$ cat src/rtl/factorial_inverse_seq_if.sv
// Request/result bus of the sequential inverse-factorial block:
// start/value in, busy/done handshake and the decoded result out.
interface factorial_inverse_seq_if #(
    parameter int W  = 16,
    parameter int NW = 4
);
    logic          start;
    logic [W-1:0]  value;
    logic          busy;
    logic          done;
    logic [NW-1:0] n_out;
    logic          exact;
    logic          invalid;

    modport master (
        output start, value,
        input  busy, done, n_out, exact, invalid
    );

    modport slave (
        input  start, value,
        output busy, done, n_out, exact, invalid
    );
endinterface

$ cat src/rtl/factorial_inverse_seq.sv
// Finds the largest n with n! <= V by building n! one multiply per clock,
// then reports n, whether V is exactly n!, and whether V was zero.
module factorial_inverse_seq #(
    parameter int W  = 16,
    parameter int NW = 4
) (
    input  logic                   clk,
    input  logic                   rst_n,
    factorial_inverse_seq_if.slave bus
);
    typedef enum logic {IDLE, RUN} state_t;

    localparam logic [NW-1:0] K_MAX = '1;

    state_t          state_reg, state_next;
    logic [W-1:0]    v_reg, v_next;
    logic [W-1:0]    acc_reg, acc_next;
    logic [NW-1:0]   k_reg, k_next;
    logic [NW-1:0]   n_reg, n_next;
    logic            exact_reg, exact_next;
    logic            invalid_reg, invalid_next;
    logic            done_reg, done_next;
    logic [NW-1:0]   k_inc;
    logic [W+NW-1:0] prod;

    // Full-width product so an overshoot past V can never wrap back below it.
    assign k_inc = k_reg + NW'(1);
    assign prod  = (W+NW)'(acc_reg) * (W+NW)'(k_inc);

    always_ff @(posedge clk) begin
        if (!rst_n) begin
            state_reg   <= IDLE;
            v_reg       <= '0;
            acc_reg     <= W'(1);
            k_reg       <= '0;
            n_reg       <= '0;
            exact_reg   <= 1'b0;
            invalid_reg <= 1'b0;
            done_reg    <= 1'b0;
        end else begin
            state_reg   <= state_next;
            v_reg       <= v_next;
            acc_reg     <= acc_next;
            k_reg       <= k_next;
            n_reg       <= n_next;
            exact_reg   <= exact_next;
            invalid_reg <= invalid_next;
            done_reg    <= done_next;
        end
    end

    always_comb begin
        state_next   = state_reg;
        v_next       = v_reg;
        acc_next     = acc_reg;
        k_next       = k_reg;
        n_next       = n_reg;
        exact_next   = exact_reg;
        invalid_next = invalid_reg;
        done_next    = 1'b0;
        case (state_reg)
            IDLE: begin
                if (bus.start) begin
                    v_next     = bus.value;
                    acc_next   = W'(1);
                    k_next     = '0;
                    state_next = RUN;
                end
            end
            RUN: begin
                // acc holds k!; advance while (k+1)! still fits under V.
                if (prod <= (W+NW)'(v_reg) && k_reg != K_MAX) begin
                    acc_next = prod[W-1:0];
                    k_next   = k_inc;
                end else begin
                    n_next       = k_reg;
                    exact_next   = (acc_reg == v_reg);
                    invalid_next = (v_reg == '0);
                    done_next    = 1'b1;
                    state_next   = IDLE;
                end
            end
            default: state_next = IDLE;
        endcase
    end

    assign bus.busy    = (state_reg == RUN);
    assign bus.done    = done_reg;
    assign bus.n_out   = n_reg;
    assign bus.exact   = exact_reg;
    assign bus.invalid = invalid_reg;
endmodule

$ cat src/flat_wrapper.sv
// flat-port wrapper written by rule: the top's interface ports become plain ports
module factorial_inverse_seq_flat 
#(
    parameter int W  = 16,
    parameter int NW = 4
)
  (clk, rst_n, bus_start, bus_value, bus_busy, bus_done, bus_n_out, bus_exact, bus_invalid);
  factorial_inverse_seq_if #(.W(W), .NW(NW)) bus_i ();
  input  logic clk;
  input  logic rst_n;
  input wire logic [$bits(bus_i.start)-1:0] bus_start;
  input wire logic [$bits(bus_i.value)-1:0] bus_value;
  output wire logic [$bits(bus_i.busy)-1:0] bus_busy;
  output wire logic [$bits(bus_i.done)-1:0] bus_done;
  output wire logic [$bits(bus_i.n_out)-1:0] bus_n_out;
  output wire logic [$bits(bus_i.exact)-1:0] bus_exact;
  output wire logic [$bits(bus_i.invalid)-1:0] bus_invalid;
  assign bus_i.start = bus_start;
  assign bus_i.value = bus_value;
  assign bus_busy = bus_i.busy;
  assign bus_done = bus_i.done;
  assign bus_n_out = bus_i.n_out;
  assign bus_exact = bus_i.exact;
  assign bus_invalid = bus_i.invalid;
  factorial_inverse_seq #(.W(W), .NW(NW)) u_core (.clk(clk), .rst_n(rst_n), .bus(bus_i));
endmodule
$ cat config.mk
export PLATFORM = asap7
export DESIGN_NAME = factorial_inverse_seq_flat
export DESIGN_NICKNAME = d
export VERILOG_FILES = /design/src/rtl/factorial_inverse_seq_if.sv /design/src/rtl/factorial_inverse_seq.sv /design/src/flat_wrapper.sv
export SDC_FILE = /design/constraint.sdc
export NUM_CORES = 1
export LEC_CHECK = 0
export BUFFER_PORTS_ARGS = -buffer_cell BUFx3_ASAP7_75t_R
export CAP_MARGIN = 20
export CORE_AREA = 1 1 13.6 13.8
export CORNER = BC
export CTS_CLUSTER_DIAMETER = 10
export DETAILED_ROUTE_END_ITERATION = 10
export DIE_AREA = 0 0 14.6 14.8
export GPL_ROUTABILITY_DRIVEN = 1
export PLACE_DENSITY = 0.81
export SYNTH_ARGS = -nofsm -noshare
export SYNTH_HDL_FRONTEND = slang
export SYNTH_SLANG_ARGS = --single-unit
$ cat constraint.sdc
# times in ps, capacitances in fF
create_clock -name clk -period 540 [get_ports clk]
set_input_delay 0 -clock clk [delete_from_list [all_inputs] [get_ports clk]]
set_output_delay 0 -clock clk [all_outputs]
set_load 2 [all_outputs]
== After elaboration in Yosys (flattened, before gate mapping) ==
Index checks and enable logic that the tools add are counted.

* Multiplexer cells: 10
* Equality and inequality tests: 4
* Multipliers: 1
* Bitwise logic cells: 2
* $lt $le $gt $ge: 1
* Reductions and logical operators: 6
* Add/sub/neg operators: 1

{| class="wikitable"
|+ Operators with widths
! kind !! number
|-
| $mux W16 || 2
|-
| $pmux W16 S2 || 1
|-
| $le A20 B16 Y1 || 1
|-
| $mul A16 B4 Y20 || 1
|-
| $eq A16 B16 Y1 || 1
|-
| $logic_not A16 Y1 || 1
|-
| $mux W4 || 2
|-
| $pmux W4 S2 || 1
|-
| $reduce_and A2 Y1 || 4
|-
| $add A4 B1 Y4 const B || 1
|-
| $ne A2 B2 Y1 const B || 2
|-
| $ne A4 B4 Y1 const B || 1
|-
| $mux W1 || 3
|-
| $not A1 Y1 || 2
|-
| $pmux W1 S2 || 1
|-
| $logic_and A1 B1 Y1 || 1
|}

* Output and inout bits: 8
* Register bits after elaboration: 44
* Input bits: 19
* Logic and storage cells: 33

== Depth between registers and ports, before layout ==
Gate-level depths: netlist of run 1.

* Depth in word-level cells: 6
* Mapped depth: 22
* Depth with buffers taken out: 17

== Least setup slack after synthesis of run 1 ==
OpenSTA, ideal clock, no wires.

* Path type: register to register
* From: reg u_core.k_reg[0]
* To: reg u_core.acc_reg[10]
* Period minus slack after synthesis: 610.4 ps
* Path slack: -70.4 ps
* Arrival time: 595.3 ps
* Path buffers: 5
* Cell stages (with the launch flop): 22
* Setup time: 15.1 ps
* Cell sequence: DFFHQNx1 > BUFx3 > BUFx2 > XNOR2x2 > BUFx2 > NOR2x1 > FAx1 > INVx1 > FAx1 > OA22x2 > OA21x2 > OA211x2 > OR4x1 > AND4x1 > OR4x1 > OR4x1 > OR4x1 > AO21x1 > BUFx6f > NAND3x2 > BUFx3 > AO21x1

* Word-level cells in the longest chain between the ends: 6

{| class="wikitable"
|+ Ends and longest elaborated chain
! element !! RTL line !! text
|-
| start: declaration || factorial_inverse_seq.sv:18 || <nowiki>logic [NW-1:0] k_reg, k_next;</nowiki>
|-
| start signal: assignment || factorial_inverse_seq.sv:44 || <nowiki>k_reg <= k_next;</nowiki>
|-
| $add A4 B1 Y4 || factorial_inverse_seq.sv:27 || <nowiki>assign k_inc = k_reg + NW'(1);</nowiki>
|-
| $mul A16 B4 Y20 || factorial_inverse_seq.sv:28 || <nowiki>assign prod = (W+NW)'(acc_reg) * (W+NW)'(k_inc);</nowiki>
|-
| $le A20 B16 Y1 || factorial_inverse_seq.sv:72 || <nowiki>if (prod <= (W+NW)'(v_reg) && k_reg != K_MAX) begin</nowiki>
|-
| $logic_and A1 B1 Y1 || factorial_inverse_seq.sv:72 ||
|-
| $ne A2 B2 Y1 (no source line) || -- ||
|-
| $reduce_and A2 Y1 (no source line) || -- ||
|-
| end signal: assignment || factorial_inverse_seq.sv:43 || <nowiki>acc_reg <= acc_next;</nowiki>
|-
| end: declaration || factorial_inverse_seq.sv:17 || <nowiki>logic [W-1:0] acc_reg, acc_next;</nowiki>
|}

Parallel ways exist; a longest one is shown, timed or not. The select of a mux whose other input is x is not followed.
A chain may end at the register's enable or synchronous reset.

== Final worst setup path of run 1 ==
* From: reg u_core.k_reg[1]
* To: reg u_core.acc_reg[10]

Same word-level chain as after synthesis.

==> results.json, run 1 <==
{
  "p_seq_frac": 0.437,
  "timing.final.crit_share": 1.03,
  "grt_pass1_wl_mm": 3.55,
  "synth_cells": 712,
  "timing.rr.end": "u_core.acc_reg[10]$_SDFFE_PN0P_",
  "ff2ff_path_depth": 20,
  "via_per_inst": 7.95,
  "violations": "setup timing",
  "peakVddDrop_mv": 1.27,
  "cts_tree": "built",
  "postRouteAntennaNets": 0,
  "route.detailed.drc": 0,
  "ys_ff_latch": 44,
  "yosysUniqueCellTypes": 47,
  "p_leak_nw": 90.5,
  "whs_path_depth": 4,
  "crit_start": "u_core.k_reg[1]$_SDFFE_PN0P_",
  "worstSetupPathType": "flop to flop",
  "final.setup_skew_ps": 3.26,
  "n_antenna_cell": 0,
  "core_region_area_sq_um": 159,
  "cpMaxStageDelayCell": "DFFHQNx1",
  "die_area_sq_um": 216,
  "ios": 27,
  "die_w_um": 14.6,
  "layout-drive-gt1-share": 0.533,
  "clkPwrFrac": 0.242,
  "hold_path_class": "input port to flop",
  "slew_viol_final": 0,
  "start_util": 0.538,
  "first_iter_violations": 237,
  "pwr-share-comb": 0.322,
  "yosys_warnings": 1,
  "cap_violations": 0,
  "p_sw_w": 0.000107,
  "area_growth_pct": 24.7,
  "cts_sinks": 44,
  "synth_fp_nets": 757,
  "synth_area_sq_um": 85.5,
  "wire_per_inst_um": 2.30,
  "clkLatencyLatePin_ps": 45,
  "synth-main-ff-cell": "DFFHQNx1",
  "switching_share": 0.334,
  "required_ps": 578,
  "first_pass_iters": 4,
  "die_y_um": 14.8,
  "r2r_setup_slack_ps": -17,
  "utilization": 0.671,
  "place_hpwl_mm": 1.74,
  "setup_ws_ps": -17.0,
  "grt_use_total": 0.129,
  "report.final.hold_viol_count": 0,
  "worstPathArrival_ps": 595,
  "tightest_slew_ps": 117,
  "yosysSeqAreaShare": 0.150,
  "crit_chain": "BUFx6f -> OR3x1 -> BUFx3 -> AND3x1 -> XNOR2x2 -> XNOR2x2 -> FAx1 -> BUFx3 -> AO21x1 -> OR5x1 -> OA211x2 -> OR4x1 -> AND4x1 -> OR4x1 -> OR4x1 -> OR4x1 -> AO21x2 -> BUFx6f -> NAND3x2 -> AO21x1",
  "hold_end": "u_core.v_reg[0]$_SDFFE_PN0P_",
  "vias": 7908,
  "crit_top_cell": "OR4x1",
  "design_area_sq_um": 107,
  "cts_buffers": 5,
  "rows": 47,
  "grt_overflow_total": 0,
  "portBuffers": 26,
  "cts_root_buf": "BUFx4",
  "end_kind": "flop",
  "start_kind": "flop",
  "grt_pass1_vias": 7352,
  "mostFrequentLayoutCells": "BUFx3 (166), INVx1 (70), XNOR2x2 (47), AND2x2 (46), DFFHQNx1 (43)",
  "ctsHtreeMaxLevel": 2,
  "place_congestion": 0.599,
  "reg2reg_from": "u_core.k_reg[1]$_SDFFE_PN0P_",
  "setup_viol": 27,
  "relSlewSlack": 0.636,
  "status": "finished, violations left",
  "final_common_cell": "BUFx3",
  "power_density_nw_per_um2": 3010,
  "slowest_delay_ps": 45,
  "postSynthAreaPerCell_sq_um": 0.120,
  "async_flop_share": 0,
  "crit_fanout": 8,
  "nets": 945,
  "grt_max_degree": 63,
  "hold_start": "bus_value[0]",
  "fin_crit_ps": 557,
  "placed_cell_area_sq_um": 99.5,
  "p_int_w": 0.000213,
  "fmax_ghz": 1.80,
  "cts.path.max_buffers": 2,
  "rsz0062_at_grt": "yes",
  "wirelength_mm": 2.29,
  "clkSlewWorstSetupHoldPaths_ps": 23
}
[synth_stat cells (all sizes together) (21+ instances only)]
cell	n	area share
OR2	29	0.030
OA21	23	0.027
AND4	21	0.025
AO21	34	0.035
NOR2	27	0.028
INV	70	0.036
XNOR2	47	0.088
NAND2	27	0.028
AND3	45	0.046
DFFHQN	44	0.15
OA211	29	0.040
BUF	43	0.042
OR4	27	0.032
FA	26	0.062
AND2	51	0.052
OR3	24	0.025
[area by class of cell]
class | instances | area, sq um
Sequential cell | 44 | 12.8
Multi-Input combinational cell | 556 | 67.2
Clock buffer | 6 | 0.627
Fill cell | 678 | 52.4
Timing Repair Buffer | 223 | 20.0
Inverter | 70 | 3.06
Tap cell | 94 | 2.74
Clock inverter | 2 | 0.175
[through the flow]
step	std cells	hold WS, ps	setup slack, ps	TNS, ps	total power (W)
final	995	1.15	-17.0	-363	0.000321
after global routing	995	0.258	-25.7	-591	0.000325
after CTS	989	1.34	-7.29	-109	0.000315
after detailed placement	924	21.7	-39.9	-1010	0.000233
after global placement	924	21.6	-32.2	-797	0.000231
after floorplan	712	11.1	-42.5	-922	0.000217
[cell families (layout without fill, tap and decap cells)]
family / Yosys count / after routing / share of synthesized area
AO/OA/AOI/OAI: 163 / 163 / 0.242
XOR/XNOR: 64 / 64 / 0.120
adder cells (fa/ha/maj): 43 / 43 / 0.0882
AND/OR/NAND/NOR: 285 / 286 / 0.322
buffers and inverters: 113 / 301 / 0.0783
flip-flops: 44 / 44 / 0.150
[routing by layer]
metal	up-vias	GRT usage	share of wire	routed length [um]
M7	-	0	0	0
M6	0	0	0	0
M5	0	0.0267	0.028	63
M4	69	0.0251	0.12	284
M3	699	0.293	0.54	1230
M2	4271	0.272	0.31	708
M1	2869	-	-	-
[repair_timing]
item	in CTS	in global routing
setup endpoints to repair	28	28
gates resized for setup	8	8
endpoints found under the hold margin	16	0
setup buffers	18	5
gates cloned	1	1
pin swaps	19	28
hold buffers	38	0
[worst max path at each step]
| stage | to | depth (start not counted) |
|---|---|---|
| after global routing | u_core.acc_reg[15]$_SDFFE_PN0P_ | 19 |
| after floorplan | u_core.k_reg[1]$_SDFFE_PN0P_ | 21 |
| after detailed placement | u_core.acc_reg[5]$_SDFFE_PN0P_ | 18 |
| final | u_core.acc_reg[10]$_SDFFE_PN0P_ | 20 |
| after global placement | u_core.acc_reg[6]$_SDFFE_PN0P_ | 17 |
| after CTS | u_core.acc_reg[1]$_SDFFE_PN0P_ | 19 |
[power by group through the flow]
| stage | clock network [W] | registers, W | logic (W) |
|---|---|---|---|
| after CTS | 0.0000753 | 0.000140 | 0.0000995 |
| after floorplan | 0 | 0.000139 | 0.0000779 |
| after global routing | 0.0000791 | 0.000140 | 0.000106 |
| after detailed placement | 0 | 0.000144 | 0.0000882 |
| final | 0.0000774 | 0.000140 | 0.000103 |
| after global placement | 0 | 0.000144 | 0.0000867 |
[critical path, delay by kind of cell (launching register included)]
family	cells	cell delay (ps)
compound gates	4	99
fa+ha+maj	1	39
simple gates	9	239
xor+xnor	2	48
buf+inv	4	72
flops	1	45
Power figures use the tool's default switching activity.
==> run 2: changes to the inputs <==
- CORE_AREA: 1 1 13.6 13.8 -> 0.5 0.5 13.1 13.3
- CTS_BUF_LIST: not set -> BUFx16f_ASAP7_75t_R
- CTS_CLUSTER_DIAMETER: 10 -> 15
- DIE_AREA: 0 0 14.6 14.8 -> 0 0 13.6 13.8
==> results.json, run 2 (synthesis results as in run 1) <==
{
  "status": "finished, violations left",
  "violations": "setup timing",
  "fin_crit_ps": 561,
  "peakVddDrop_mv": 3.19,
  "grt_pass1_wl_mm": 3.46,
  "nets": 926,
  "crit_family": "simple AND/OR/NAND/NOR gates",
  "relSlewSlack": 0.598,
  "die_area_sq_um": 188,
  "start_kind": "flop",
  "worstSetupPathType": "flop to flop",
  "slowest_delay_ps": 44,
  "cts_sinks": 44,
  "area_growth_pct": 24.4,
  "timing.final.crit_share": 1.04,
  "hold_ws_ps": 3.62,
  "die_w_um": 13.6,
  "worstPathArrival_ps": 592,
  "wirelength_mm": 2.30,
  "n_antenna_cell": 0,
  "postRouteAntennaNets": 0,
  "rsz0062_at_grt": "yes",
  "first_iter_violations": 239,
  "wire_per_inst_um": 2.36,
  "grt_max_degree": 63,
  "crit_chain": "BUFx6f -> OAI21x1 -> AND3x1 -> XNOR2x2 -> XNOR2x2 -> FAx1 -> BUFx3 -> AO21x1 -> OR5x1 -> OA211x2 -> OR4x1 -> AND4x1 -> OR4x1 -> OR4x1 -> OR4x1 -> AO21x2 -> BUFx6f -> AND3x4 -> AO32x1",
  "route.detailed.drc": 0,
  "vias": 7798,
  "placed_cell_area_sq_um": 99.1,
  "crit_top_cell": "OR4x1",
  "grt_overflow_total": 0,
  "clkLatencyLatePin_ps": 33,
  "dp.cells": 919,
  "rows": 47,
  "cts.path.max_buffers": 2,
  "report.final.hold_viol_count": 0,
  "grt_pass1_vias": 7048,
  "layout-drive-gt1-share": 0.524,
  "ios": 27,
  "place_hpwl_mm": 1.68,
  "via_per_inst": 7.99,
  "portBuffers": 26,
  "design_area_sq_um": 106,
  "setup_tns_ps": -395,
  "fillers": 697,
  "cp_num_buf_inv": 3,
  "cts_tree": "built",
  "pre_cts_ws_ps": -29.3,
  "start_util": 0.538,
  "final.setup_skew_ps": 2.60,
  "power_density_nw_per_um2": 3730,
  "required_ps": 570,
  "cts_buffers": 5,
  "place_congestion": 0.615,
  "fmax_ghz": 1.78,
  "grt_use_total": 0.144,
  "cap_violations": 0,
  "end_kind": "flop",
  "tightest_slew_ps": 129,
  "slew_viol_final": 0,
  "layoutNonFillerInstCount": 976,
  "final_common_cell": "BUFx3",
  "ctsHtreeMaxLevel": 2,
  "hold_path_class": "input port to flop",
  "setup_viol": 27,
  "crit_fanout": 7,
  "cts_root_buf": "BUFx16f",
  "p_leak_nw": 89.7,
  "mostFrequentLayoutCells": "BUFx3 (166), INVx1 (70), AND2x2 (50), XNOR2x2 (47)",
  "cpMaxStageDelayCell": "DFFHQNx1",
  "die_y_um": 13.8,
  "clkSlewWorstSetupHoldPaths_ps": 10,
  "core_region_area_sq_um": 159,
  "setup_ws_ps": -21.2,
  "first_pass_iters": 6
}
-- run 2: metal layers --
metal	up-vias	wire length [um]	track usage
M3	690	1240	0.318
M5	2	51	0.0246
M6	0	0	0
M7	-	0	0
M1	2831	-	-
M2	4206	725	0.323
M4	69	281	0.0253
-- run 2: repair_timing --
item,in CTS,in global routing
endpoints found under the hold margin,11,0
pin swaps,37,38
hold buffers,22,0
resized for setup,6,10
setup endpoints to repair,28,28
setup buffers,14,10
gates cloned,1,2
-- run 2: worst min-delay path, cell delays in order --
cell	delay, ps
BUFx3	10
OR2x2	15
OA211x2	23
-- run 2: report_power, final --
| group | total (W) | switching (W) | internal (W) |
|---|---|---|---|
| sequential | 0.000142 | 0.0000110 | 0.000131 |
| combinational | 0.0000996 | 0.0000470 | 0.0000525 |
| clock | 0.000155 | 0.0000531 | 0.000102 |
| total | 0.000396 | 0.000111 | 0.000285 |
-- run 2: path summary, 6_finish.rpt --
kind / start / endpoint / slack, ps / depth (start not counted)
setup / recovery: u_core.k_reg[0]$_SDFFE_PN0P_ / u_core.acc_reg[1]$_SDFFE_PN0P_ / -21 / 19
hold / removal: bus_value[6] / u_core.v_reg[6]$_SDFFE_PN0P_ / 4 / 3
setup reg to reg: u_core.k_reg[0]$_SDFFE_PN0P_ / u_core.acc_reg[1]$_SDFFE_PN0P_ / -21 / 19
hold reg to reg: u_core.bus.exact$_SDFFE_PN0P_ / u_core.bus.exact$_SDFFE_PN0P_ / 51 / 2
-- run 2: per-stage QoR --
stage	util	total power (W)
floorplan	-	0.000217
global placement	0.623	0.000229
detailed placement	0.623	0.000231
CTS	0.657	0.000389
global route	0.669	0.000401
finish	0.669	0.000396
-- run 2: layout make-up --
| cell class | instances | area [sq um] | share of cell area |
|---|---|---|---|
| multi-input combinational | 556 | 67.2 | 0.632 |
| clock inverter | 2 | 0.102 | 0.000960 |
| inverter | 70 | 3.08 | 0.0289 |
| tap | 94 | 2.74 | 0.0258 |
| sequential | 44 | 12.8 | 0.121 |
| timing repair buffer | 204 | 18.4 | 0.173 |
| clock buffer | 6 | 1.92 | 0.0181 |
==> run 3: changes to the inputs <==
- PLACE_DENSITY: 0.81 -> 0.79
- clock period: 540 -> 585 ps (I/O delays scaled with it)
==> results.json, run 3 (synthesis results as in run 1) <==
{
  "status": "finished, final reports clean",
  "cts_root_buf": "BUFx16f",
  "fin_crit_ps": 578,
  "finalPower_w": 0.000339,
  "portBuffers": 26,
  "ff2ff_path_depth": 18,
  "vias": 7169,
  "die_y_um": 13.8,
  "start_util": 0.538,
  "pre_cts_ws_ps": -25.7,
  "final.setup_skew_ps": 2.24,
  "tightest_slew_ps": 150,
  "utilization": 0.606,
  "wire_per_inst_um": 2.29,
  "p_leak_nw": 75.1,
  "clkLatencyLatePin_ps": 32,
  "power_density_nw_per_um2": 3520,
  "end_kind": "flop",
  "cts.path.max_buffers": 2,
  "hold_path_class": "input port to flop",
  "peakVddDrop_mv": 1.71,
  "wirelength_mm": 2.03,
  "setup_viol": 0,
  "rsz0062_at_grt": "yes",
  "route.detailed.drc": 0,
  "layout-drive-gt1-share": 0.456,
  "worstSetupPathType": "flop to flop",
  "relSlewSlack": 0.530,
  "grt_max_degree": 63,
  "cts_tree": "built",
  "via_per_inst": 8.10,
  "cts_sinks": 44,
  "grt_use_total": 0.133,
  "reg2reg_from": "u_core.k_reg[2]$_SDFFE_PN0P_",
  "grt_pass1_vias": 6680,
  "die_w_um": 13.6,
  "placed_cell_area_sq_um": 91.0,
  "start_kind": "flop",
  "cts_buffers": 5,
  "regArea_sq_um": 12.8,
  "timing.rr.end": "u_core.acc_reg[4]$_SDFFE_PN0P_",
  "mostFrequentLayoutCells": "BUFx3 (87), INVx1 (72), AND2x2 (50), XNOR2x2 (47), AND3x1 (45)",
  "place_hpwl_mm": 1.62,
  "timing.final.crit_share": 0.988,
  "crit_fanout": 16,
  "cap_violations": 0,
  "multiInputGateArea_sq_um": 66.1,
  "area_growth_pct": 12.8,
  "crit_start": "u_core.k_reg[2]$_SDFFE_PN0P_",
  "ctsHtreeMaxLevel": 2,
  "rows": 47,
  "setup_ws_ps": 7.09,
  "r2r_setup_slack_ps": 7,
  "n_antenna_cell": 0,
  "design_area_sq_um": 96.4,
  "required_ps": 607,
  "worstPathArrival_ps": 600,
  "ios": 27,
  "grt_overflow_total": 0,
  "die_area_sq_um": 188,
  "report.final.hold_viol_count": 0,
  "core_region_area_sq_um": 159,
  "crit_path_end": "u_core.acc_reg[4]$_SDFFE_PN0P_",
  "final_common_cell": "BUFx3",
  "clkSlewWorstSetupHoldPaths_ps": 10,
  "place_congestion": 0.592,
  "fillers": 780,
  "fmax_ghz": 1.73,
  "grt_pass1_wl_mm": 3.22,
  "first_iter_violations": 175,
  "nets": 835,
  "slew_viol_final": 0,
  "first_pass_iters": 5,
  "postRouteAntennaNets": 0
}
run 3: cell count changes in the layout (fill, tap and decap cells not counted), sizes merged:
cell   change
INV        +1
BUF       -91
NAND3      -1
run 3: critical path, cell delays in order (launching register included):
cell	delay [ps]
DFFHQNx1	47
BUFx3	23
OR3x1	27
BUFx3	20
AND3x1	18
FAx1	28
INVx1	12
FAx1	67
OA22x2	29
OA21x2	18
OA211x2	35
OR4x1	37
AND4x1	16
OR4x1	32
OR4x1	31
OR4x1	33
AO21x2	30
NAND3x2	32
AO21x1	19
run 3: cell type report:
| type | count | area share |
|---|---|---|
| clock inverter | 3 | 0.00151 |
| timing repair buffer | 114 | 0.103 |
| inverter | 70 | 0.0318 |
| clock buffer | 5 | 0.0166 |
| tap | 94 | 0.0284 |
| multi-input combinational | 555 | 0.686 |
| sequential | 44 | 0.133 |
run 3: metal layers:
layer	routed length, um	up-vias	track usage	part of all wire
M6	0	0	0	0
M4	226	46	0.0244	0.11
M7	0	-	0	0
M3	1090	503	0.295	0.54
M2	666	3972	0.298	0.33
M1	-	2648	-	-
M5	38	0	0.0211	0.019
run 3: worst min-delay path by stage:
stage                  startpoint                            end  slack, ps  depth (start not counted)
finish               bus_value[8]   u_core.v_reg[8]$_SDFFE_PN0P_          4                          3
global placement     bus_value[3]   u_core.v_reg[3]$_SDFFE_PN0P_         22                          2
detailed placement   bus_value[9]   u_core.v_reg[9]$_SDFFE_PN0P_         22                          2
floorplan           bus_value[10]  u_core.v_reg[10]$_SDFFE_PN0P_         11                          1
CTS                  bus_value[5]   u_core.v_reg[5]$_SDFFE_PN0P_          4                          3
global route         bus_value[8]   u_core.v_reg[8]$_SDFFE_PN0P_          2                          3
run 3: repair_timing:
action / in CTS / in global routing
setup endpoints to repair: 26 / 25
pin swaps: 8 / 9
endpoints found under the hold margin: 11 / 0
gates resized for setup: 0 / 2
cloned: 0 / 0
setup buffers: 15 / 7
hold buffers: 22 / 0
run 3: per-stage QoR:
| step | cells | TNS (ps) | hold slack (ps) |
|---|---|---|---|
| floorplan | 712 | 0 | 11.1 |
| global placement | 833 | -320 | 21.6 |
| detailed placement | 833 | -514 | 21.6 |
| CTS | 878 | 0 | 3.56 |
| global route | 885 | -2.05 | 2.20 |
| finish | 885 | 0 | 3.98 |
run 3: report_power, final:
group	leakage (nW)	internal, W	switching [W]
registers	7.14	0.000121	0.00000990
logic	66.3	0.0000425	0.0000396
clock network	1.70	0.0000791	0.0000469
